### src/rtl/spi_gen_pkg.sv
// Shared definitions for the generic SPI master: FSM state encoding,
// {cpol,cpha} mode constants and default widths.
package spi_gen_pkg;

    typedef enum logic [1:0] {
        IDLE,
        SETUP,
        XFER,
        HOLD
    } state_t;

    localparam logic [1:0] MODE0 = 2'b00;
    localparam logic [1:0] MODE1 = 2'b01;
    localparam logic [1:0] MODE2 = 2'b10;
    localparam logic [1:0] MODE3 = 2'b11;

    localparam int DEF_DATA_W = 8;
    localparam int DEF_NUM_CS = 4;
    localparam int DEF_DIV_W  = 16;

endpackage

### src/rtl/spi_gen_tick.sv
// Loadable down-counter: one-cycle tick every (load_val+1) enabled cycles.
// The reload value is kept as load_val itself so an all-ones divider cannot overflow.
module spi_gen_tick #(
    parameter int DIV_W = 16
) (
    input  logic             clk,
    input  logic             reset,
    input  logic             load,
    input  logic [DIV_W-1:0] load_val,
    input  logic             en,
    output logic             tick
);
    logic [DIV_W-1:0] cnt;
    logic [DIV_W-1:0] reload;

    always_ff @(posedge clk) begin
        if (reset) begin
            cnt    <= '0;
            reload <= '0;
        end else if (load) begin
            cnt    <= load_val;
            reload <= load_val;
        end else if (en) begin
            cnt <= (cnt == '0) ? reload : cnt - DIV_W'(1);
        end
    end

    assign tick = en && (cnt == '0);

endmodule

### src/rtl/spi_master_gen.sv
// Parametrised SPI master with start/ready handshake and all four CPOL/CPHA modes.
// Defining SPI_MASTER_GEN_BURST_EN adds hold_cs to keep a chip select low across transfers.
module spi_master_gen
    import spi_gen_pkg::*;
#(
    parameter int  DATA_W = DEF_DATA_W,
    parameter int  NUM_CS = DEF_NUM_CS,
    parameter int  DIV_W  = DEF_DIV_W,
    localparam int CS_W   = (NUM_CS > 1) ? $clog2(NUM_CS) : 1
) (
    input  logic              clk,
    input  logic              reset,
    input  logic              start,
    input  logic [CS_W-1:0]   cs_sel,
    input  logic [DATA_W-1:0] tx_data,
    input  logic [DIV_W-1:0]  clk_div,
    input  logic              cpol,
    input  logic              cpha,
`ifdef SPI_MASTER_GEN_BURST_EN
    input  logic              hold_cs,
`endif
    output logic              ready,
    output logic [DATA_W-1:0] rx_data,
    output logic              rx_valid,
    output logic              sclk,
    output logic [NUM_CS-1:0] cs_n,
    output logic              mosi,
    input  logic              miso
);
    localparam int              EC_W      = $clog2(2 * DATA_W);
    localparam logic [EC_W-1:0] LAST_EDGE = EC_W'(2 * DATA_W - 1);

    state_t            state;
    state_t            state_nxt;
    logic              tick;
    logic              accept;
    logic              need_gap;
    logic              keep_cs;
    logic              gap_q;
    logic [DATA_W-1:0] tx_sr;
    logic [DATA_W-1:0] rx_sr;
    logic [CS_W-1:0]   sel_q;
    logic              cpol_q;
    logic              cpha_q;
    logic [EC_W-1:0]   edge_cnt;
    logic              edge_tick;
    logic              leading;
    logic              sample_lead;
    logic              sample_now;
    logic              shift_now;

    function automatic logic [NUM_CS-1:0] sel_mask(input logic [CS_W-1:0] s);
        sel_mask = '1;
        for (int i = 0; i < NUM_CS; i++) begin
            if (s == CS_W'(i)) sel_mask[i] = 1'b0;
        end
    endfunction

    assign ready  = (state == IDLE) && !gap_q;
    assign accept = start && ready;

    spi_gen_tick #(
        .DIV_W(DIV_W)
    ) u_tick (
        .clk     (clk),
        .reset   (reset),
        .load    (accept),
        .load_val(clk_div),
        .en      (state != IDLE),
        .tick    (tick)
    );

    // Even edge index = leading edge; CPHA=0 modes sample there, CPHA=1 modes shift there.
    assign edge_tick   = (state == XFER) && tick;
    assign leading     = !edge_cnt[0];
    assign sample_lead = ({cpol_q, cpha_q} == MODE0) || ({cpol_q, cpha_q} == MODE2);
    assign sample_now  = edge_tick && (leading == sample_lead);
    assign shift_now   = edge_tick && (sample_lead ? (!leading && (edge_cnt != LAST_EDGE)) : leading);

    always_ff @(posedge clk) begin
        if (reset) state <= IDLE;
        else       state <= state_nxt;
    end

    always_comb begin
        state_nxt = state;
        case (state)
            IDLE:    if (gap_q || (accept && !need_gap)) state_nxt = SETUP;
            SETUP:   if (tick) state_nxt = XFER;
            XFER:    if (tick && (edge_cnt == LAST_EDGE)) state_nxt = HOLD;
            HOLD:    if (tick) state_nxt = IDLE;
            default: state_nxt = IDLE;
        endcase
    end

    // CPHA=0 preloads the word already shifted, since its MSB goes out at SETUP;
    // CPHA=1 re-presents the MSB on its first leading edge.
    always_ff @(posedge clk) begin
        if (reset) begin
            rx_valid <= 1'b0;
            rx_data  <= '0;
            sclk     <= 1'b0;
            cs_n     <= '1;
            mosi     <= 1'b0;
            tx_sr    <= '0;
            rx_sr    <= '0;
            sel_q    <= '0;
            cpol_q   <= 1'b0;
            cpha_q   <= 1'b0;
            edge_cnt <= '0;
        end else begin
            rx_valid <= 1'b0;
            case (state)
                IDLE: begin
                    sclk <= gap_q ? cpol_q : cpol;
                    if (accept) begin
                        sel_q    <= cs_sel;
                        cpol_q   <= cpol;
                        cpha_q   <= cpha;
                        tx_sr    <= cpha ? tx_data : (tx_data << 1);
                        rx_sr    <= '0;
                        edge_cnt <= '0;
                        mosi     <= tx_data[DATA_W-1];
                        cs_n     <= need_gap ? '1 : sel_mask(cs_sel);
                    end else if (gap_q) begin
                        cs_n <= sel_mask(sel_q);
                    end
                end
                XFER: begin
                    if (tick) begin
                        sclk     <= ~sclk;
                        edge_cnt <= edge_cnt + EC_W'(1);
                        if (sample_now) rx_sr <= {rx_sr[DATA_W-2:0], miso};
                        if (shift_now) begin
                            mosi  <= tx_sr[DATA_W-1];
                            tx_sr <= tx_sr << 1;
                        end
                    end
                end
                HOLD: begin
                    if (tick) begin
                        rx_valid <= 1'b1;
                        rx_data  <= rx_sr;
                        mosi     <= 1'b0;
                        cs_n     <= keep_cs ? cs_n : '1;
                    end
                end
                default: begin
                end
            endcase
        end
    end

`ifdef SPI_MASTER_GEN_BURST_EN
    logic            hold_q;
    logic            held_q;
    logic [CS_W-1:0] held_sel_q;

    assign need_gap = held_q && (cs_sel != held_sel_q);
    assign keep_cs  = hold_q;

    // A held line that must change target gets one deasserted IDLE cycle (gap_q) before SETUP.
    always_ff @(posedge clk) begin
        if (reset) begin
            hold_q     <= 1'b0;
            held_q     <= 1'b0;
            held_sel_q <= '0;
            gap_q      <= 1'b0;
        end else begin
            gap_q <= accept && need_gap;
            if (accept) begin
                hold_q <= hold_cs;
                held_q <= 1'b0;
            end
            if ((state == HOLD) && tick) begin
                held_q     <= hold_q;
                held_sel_q <= sel_q;
            end
        end
    end
`else
    assign need_gap = 1'b0;
    assign keep_cs  = 1'b0;
    assign gap_q    = 1'b0;
`endif

endmodule

### config.mk
export PLATFORM = asap7
export DESIGN_NAME = spi_master_gen
export DESIGN_NICKNAME = d
export VERILOG_FILES = /design/src/rtl/spi_gen_pkg.sv /design/src/rtl/spi_gen_tick.sv /design/src/rtl/spi_master_gen.sv
export SDC_FILE = /design/constraint.sdc
export NUM_CORES = 1
export LEC_CHECK = 0
export BUFFER_PORTS_ARGS = -buffer_cell BUFx2_ASAP7_75t_R
export CORE_MARGIN = 1.2
export CORE_UTILIZATION = 50
export CORNER = WC
export CTS_BUF_LIST = BUFx8_ASAP7_75t_R BUFx16f_ASAP7_75t_R
export CTS_CLUSTER_SIZE = 10
export DETAILED_ROUTE_END_ITERATION = 8
export PLACE_DENSITY = 0.78
export SLEW_MARGIN = 20
export SYNTH_ARGS = -nofsm -noshare
export SYNTH_HDL_FRONTEND = slang
export SYNTH_SLANG_ARGS = --single-unit
### constraint.sdc
# times in ps, capacitances in fF
create_clock -name clk -period 460 [get_ports clk]
set_input_delay 46 -clock clk [delete_from_list [all_inputs] [get_ports clk]]
set_output_delay 46 -clock clk [all_outputs]
set_load 1 [all_outputs]
==> results.cfg, run 1 <==
[clocking]
cts_hold_buffers = 0
cts_setup_buffers = 0
cts_root_buf = BUFx8
post_cts_resized = 0
clock_latency_ps = 76
clockBufferDepth = 2
cts_buffers = 9
htree_levels = 3
cts.sinks = 70
path_clk_slew_ps = 23
tritoncts = built

[sta]
rsz0062_at_grt = false
setup_tns_ps = 0
setup_viol = 0
finClkSkew_ps = 5.371
post-route-period-util_pct = 95.80
fin_crit_ps = 440.7
hold_viol = 0
worstMarginPinSlew_ps = 222.0
finalMaxSlewViolations = 0
clock.fmax_mhz = 2269
max-slew-margin-rel_pct = 30.64

[setup_path]
critPathRequiredTime_ps = 514
end_kind = flip-flop
worst_ep_arrival_time_ps = 495
crit_path_top_delay_cell = DFFHQNx1
critPathMaxStageDelay_ps = 84
crit_type = flip-flop to flip-flop
cp_max_fo = 13
start_kind = flip-flop
crit_chain = AND5x2 > AND4x2 > BUFx3 > NOR2x1 > OR5x1 > OAI21x1

[synth]
avgSynthCellArea_um2 = 0.1266
syn_area_um2 = 55.21
synth.yosys.seq_area_share_pct = 36.97
synth-seq-cells = 70
synth_cell_types = 34
yosysWarnings = 1
synth_fp_nets = 468
synthCells = 436

[placement]
place_hpwl_um = 758.8
placed_area_um2 = 59.63
io_buffers = 47
gp_congestion = 0.5898

[pwr]
leakagePower_nw = 721.2
power_frac_comb_pct = 22.1
intPower_uw = 265.6
switching_power_uw = 96.22
pwr-share-clk_pct = 33.7
totalPowerFinal_uw = 362.6
p_per_area_nw_per_um2 = 5850
sw_frac_of_total_pct = 26.54
pwr-share-seq_pct = 44.2
ir_worst_vdd_mv = 2.532

[run_status]
status = finished clean

[grt]
grt_pass1_wl_um = 1683
grt_max_degree = 36
first_global_vias = 3740
gr-total-overflow = 0
gr-usage-all-layers_pct = 7.786

[job]
max-cap-violations = 0

[floorplanning]
io_pins = 48
rows = 38
die_h_um = 12.91
core_um2 = 106.9
die_area_um2 = 166.6
start_util_pct = 51.64
fp.dieW_um = 12.91

[routing]
wl_per_cell_um = 1.848
drtIter0Drc = 102
via_per_inst = 7.039
drt-total-wl_um = 1033
wl_m4_um = 95
m3RoutedLength_um = 511
drc = 0
postRouteAntennaNets = 0
routed-via-count = 3935
wl_m2_um = 394
drt_pass1_iterations = 4

[cells_and_area]
nets = 510
nFillCells = 543
drive_gt1_share_pct = 37.27
final_area_um2 = 61.98
multi_input_area_um2 = 28.66
area_growth_pct = 12.25
antenna_cells = 0
layout_common_cells = BUFx2, DFFHQNx1, INVx1
final_common_cell = BUFx2
regArea_um2 = 20.41

[hold_path]
holdCritPathClass = input port to flip-flop
==> registers in the layout (all words and copies together), names as in the netlist, 2 cells and up <==
name / flops
state: 2
edge_cnt: 4
tx_sr: 8
u_tick.reload: 16
rx_data: 8
rx_sr: 8
cs_n: 4
u_tick.cnt: 16
==> power by group through the flow <==
| stage | Combinational (mW) | Clock [mW] | Sequential [mW] |
|---|---|---|---|
| 6_report | 0.0801 | 0.122 | 0.160 |
| 5_1_grt | 0.0839 | 0.128 | 0.161 |
| 4_1_cts | 0.0797 | 0.123 | 0.160 |
| 3_5_place_dp | 0.0794 | 0 | 0.165 |
| 3_3_place_gp | 0.0787 | 0 | 0.165 |
| 2_1_floorplan | 0.0651 | 0 | 0.166 |
==> per-layer routing <==
layer	GRT usage [%]	share of wire, %	vias to the layer above
M5	2.739	3.1	0
M1	-	-	1582
M6	0	0	0
M2	16.98	38	2095
M3	15.57	49	222
M4	2.731	9.2	36
M7	0	0	-
==> final timing paths <==
kind | startpoint | end | slack (ps) | cells past startpoint
setup reg to reg | u_tick.cnt[11]$_SDFFE_PP0P_ | mosi$_SDFFE_PP0P_ | 19 | 6
setup / recovery | u_tick.cnt[11]$_SDFFE_PP0P_ | mosi$_SDFFE_PP0P_ | 19 | 6
hold / removal | clk_div[13] | u_tick.reload[13]$_SDFFE_PP0P_ | 12 | 3
hold reg to reg | u_tick.reload[13]$_SDFFE_PP0P_ | u_tick.reload[13]$_SDFFE_PP0P_ | 82 | 1
==> worst max-delay path, delay by kind of cell (launching register included) <==
kind / cells / cell delay, ps
AO/OA/AOI/OAI: 1 / 16
AND/OR/NAND/NOR: 4 / 257
buffers and inverters: 1 / 59
flip-flops: 1 / 84
==> kinds of logic (layout without fill, tap and decap cells) <==
logic type	count (synthesis)	in the layout	synth area share [%]
compound gates	136	136	28.12
xor+xnor	9	9	2.614
buf+inv	99	146	11.12
flops	70	70	36.97
simple gates	122	122	21.18
==> metrics by stage <==
step           instances  setup WS [ps]  utilization (%)  hold WS [ps]
4_1_cts              559          19.36            57.96         10.92
6_report             559          19.34            57.96         11.56
5_1_grt              559         0.5632            57.96         10.38
2_1_floorplan        436          16.78                -         59.27
3_5_place_dp         543          19.74            55.77         80.72
3_3_place_gp         543          25.47            55.77         79.04
==> cells in the mapped netlist <==
library cell | instances | area share [%]
XOR2x2 | 6 | 1.7
OAI21x1 | 12 | 2.5
AO32x1 | 1 | 0.21
AND3x1 | 26 | 4.1
OR5x1 | 2 | 0.42
OA211x2 | 38 | 8.0
XNOR2x2 | 3 | 0.87
AO21x1 | 39 | 6.2
AO221x1 | 11 | 2.9
NOR3x1 | 1 | 0.29
AND4x2 | 1 | 0.21
BUFx2 | 48 | 6.3
BUFx4f | 1 | 0.21
AO22x1 | 1 | 0.24
BUFx6f | 2 | 0.53
AOI21x1 | 14 | 3.0
OR3x1 | 6 | 0.95
OR4x1 | 4 | 0.74
AND2x2 | 14 | 2.2
OR2x2 | 3 | 0.48
OA22x2 | 1 | 0.26
NAND2x1 | 34 | 5.4
INVx1 | 45 | 3.6
AND4x1 | 6 | 1.1
NAND3x1 | 1 | 0.29
AOI22x1 | 1 | 0.26
AND5x2 | 3 | 1.6
AND5x1 | 1 | 0.21
AOI211x1 | 5 | 1.6
BUFx3 | 3 | 0.48
OA21x2 | 10 | 1.8
AOI221x1 | 3 | 1.1
DFFHQNx1 | 70 | 37
NOR2x1 | 20 | 3.2
==> final cells by class <==
| cell class | instances | area share, % |
|---|---|---|
| clock buffer | 12 | 3.387 |
| tap | 76 | 3.576 |
| clock inverter | 4 | 0.3999 |
| inverter | 45 | 3.199 |
| timing repair buffer | 85 | 10.26 |
| sequential | 70 | 32.93 |
| multi-input combinational | 267 | 46.25 |
Power figures use the tool's default switching activity.
==> run 2: changes to the inputs <==
--- a/config.mk
+++ b/config.mk
@@ -16,4 +16,6 @@
 export SLEW_MARGIN = 20
 export SYNTH_ARGS = -nofsm -noshare
 export SYNTH_HDL_FRONTEND = slang
+export SYNTH_HIERARCHICAL = 1
+export SYNTH_MINIMUM_KEEP_SIZE = 0
 export SYNTH_SLANG_ARGS = --single-unit
==> run 2 against run 1 <==
Against the previous run:
- the flow now finishes with violations (setup timing)
- register-to-register slack lost 48 ps
- non-clock buffer count increased by 7
- setup slack worse by 48 ps
- count of clock-buffer cells in the layout unchanged
- global-route usage hardly changed
- first-iteration DRC count grew 11%
- cell area up 3.3%
- routed wire length decreased by 2.6%
- critical path depth up 2
- synthesized area decreased by 0.90%
- total power increased by 11%
- critical path type unchanged
- largest cell class unchanged
==> results.cfg, run 2 <==
[hold_path]
holdPathEnd = u_tick/cnt[14]$_SDFFE_PP0P_
hold_depth = 3
holdCritPathClass = input port to flip-flop
hp-start = clk_div[14]

[placement]
io_buffers = 47
gp_congestion = 0.5613
place_ws_ps = -63.07
dp_cells = 559
place_hpwl_um = 727

[cells_and_area]
antenna_cells = 0
nets = 530
final_common_cell = BUFx2
reg_top3 = u_tick/cnt: 16 flops, u_tick/reload: 16 flops
fin_cells = 578
drive_gt1_share_pct = 37.25
nFillCells = 558
final_util_pct = 60.20
layout_common_cells = BUFx2, DFFHQNx1, NAND2x1, AO21x1, NOR2x1
area_growth_pct = 17.03

[sta]
clock.fmax_mhz = 2046
post-route-period-util_pct = 106.2
finalMaxSlewViolations = 0
holdWs_ps = 10.33
setup_slack_ps = -28.72
setup_viol = 18
max-slew-margin-rel_pct = 39.97
rsz0062_at_grt = true
fin_crit_ps = 488.7
hold_viol = 0
worstMarginPinSlew_ps = 192.1
finClkSkew_ps = 4.013

[run_status]
violations = setup timing
status = complete, but fails checks

[routing]
highest_layer = M5
routed-via-count = 3889
wl_per_cell_um = 1.740
drt_pass1_iterations = 3
postRouteAntennaNets = 0
m3RoutedLength_um = 493
wl_m2_um = 399
via_per_inst = 6.728
drtIter0Drc = 113
drt-total-wl_um = 1006
wl_m4_um = 79
drc = 0

[synth]
yosysMostFrequentCell = DFFHQNx1
synth_cell_types = 37
yosys.area.top_type = DFFHQNx1
synthCells = 429
synthTopCellsByCount = DFFHQNx1, AO21x1, NAND2x1, INVx1, NOR2x1
yosysWarnings = 33
avgSynthCellArea_um2 = 0.1276
syn_area_um2 = 54.72
synth_top_area_share_pct = 37.30
synth_fp_nets = 461
synth-seq-cells = 70
synth_area_leaders = DFFHQNx1, AO21x1, NAND2x1
synth_flop_cell = DFFHQNx1
synth.yosys.seq_area_share_pct = 37.30
synthArstFlopShare_pct = 0

[clocking]
htree_levels = 3
clock_latency_ps = 77
tritoncts = built
clockBufferDepth = 2
cts_root_buf = BUFx8
path_clk_slew_ps = 23
cts_buffers = 9
cts.sinks = 70

[floorplanning]
rows = 38
io_pins = 48
fp.dieW_um = 12.86
start_util_pct = 51.44
core_um2 = 106.4
die_h_um = 12.86
die_area_um2 = 165.4

[pwr]
totalPowerFinal_uw = 400.6
ir_worst_vdd_mv = 3.282
leakagePower_nw = 779.0
p_per_area_nw_per_um2 = 6257

[grt]
grt_max_degree = 32
grt_pass1_wl_um = 1675
gr-total-overflow = 0
gr-usage-all-layers_pct = 7.748
first_global_vias = 3761

[setup_path]
ff2ff_path_depth = 8
start_kind = flip-flop
worst_ep_arrival_time_ps = 546
end_kind = flip-flop
r2r-start = u_tick/cnt[1]$_SDFFE_PP0P_
cp_max_fo = 8
critPathRequiredTime_ps = 518
r2r_slack_ps = -29
crit_type = flip-flop to flip-flop
r2r_end = rx_sr[0]$_SDFFE_PP0P_

[job]
max-cap-violations = 0
## run 2: changes by cell type in the layout (fill, tap and decap cells not counted), sizes merged, moves of 7 or more
cell,previous run,this run
OR3,6,21
OAI22,0,9
OA211,38,14
AND3,26,19
NOR2,20,35
AO32,1,8
BUF,97,104
AOI21,14,5
OA21,10,23
NAND2,34,44
INV,49,41
## run 2: kinds of logic (layout without fill, tap and decap cells)
group | Yosys count | in the layout | share of synthesized area, %
simple gates | 158 | 158 | 27.20
flops | 70 | 70 | 37.30
xor+xnor | 11 | 11 | 3.304
buf+inv | 72 | 145 | 8.766
compound gates | 118 | 118 | 23.42
## run 2: through the flow
stage / cell area (um2) / setup TNS, ps
6_report: 64.04 / -374.0
3_3_place_gp: 60.67 / -1001
3_5_place_dp: 60.67 / -1189
4_1_cts: 63.70 / -328.6
5_1_grt: 64.04 / -612.5
2_1_floorplan: 54.89 / -1780
## run 2: cell type report
type | count | area [um2] | share of cell area, %
Sequential cell | 70 | 20.41 | 31.88
Tap cell | 76 | 2.216 | 3.461
Clock buffer | 12 | 2.537 | 3.962
Timing Repair Buffer | 92 | 7.130 | 11.13
Clock inverter | 3 | 0.2041 | 0.3188
Inverter | 38 | 1.793 | 2.801
Multi-Input combinational cell | 287 | 29.74 | 46.45
## run 2: power breakdown
group          leakage, nW  internal, mW  switching, mW
Clock                 53.7        0.0881         0.0546
Combinational          536        0.0498         0.0469
Sequential             189         0.155        0.00533
## run 2: layer usage
| layer | vias up | GRT usage [%] |
|---|---|---|
| M2 | 2065 | 17.07 |
| M7 | - | 0 |
| M5 | 0 | 2.703 |
| M4 | 35 | 2.576 |
| M6 | 0 | 0 |
| M1 | 1600 | - |
| M3 | 189 | 15.44 |
## run 2: how the worst max path moves through the flow
stage / from / to / slack, ps
final: u_tick/cnt[1]$_SDFFE_PP0P_ / rx_sr[0]$_SDFFE_PP0P_ / -29
after global routing: u_tick/cnt[1]$_SDFFE_PP0P_ / tx_sr[4]$_SDFFE_PP0P_ / -41
after CTS: u_tick/cnt[1]$_SDFFE_PP0P_ / tx_sr[4]$_SDFFE_PP0P_ / -27
after detailed placement: u_tick/cnt[2]$_SDFFE_PP0P_ / rx_sr[0]$_SDFFE_PP0P_ / -63
after global placement: u_tick/cnt[1]$_SDFFE_PP0P_ / rx_sr[0]$_SDFFE_PP0P_ / -58
after floorplan: u_tick/cnt[1]$_SDFFE_PP0P_ / tx_sr[6]$_SDFFE_PP0P_ / -127
## run 2: critical path, stage by stage (launching register included)
cell and delay [ps]:
DFFHQNx1 87, AND5x2 67, AND4x2 57, AND3x4 51, BUFx2 41, AND3x1 43
OA21x2 48, AND4x1 48, AO21x1 25
## run 2: what timing repair did
action / CTS / global route
pin swaps: 3 / 1
endpoints found under the hold margin: 0 / 0
setup buffers: 2 / 2
resized for setup: 3 / 4
hold buffers: 0 / 0
endpoints found under the setup margin: 35 / 27
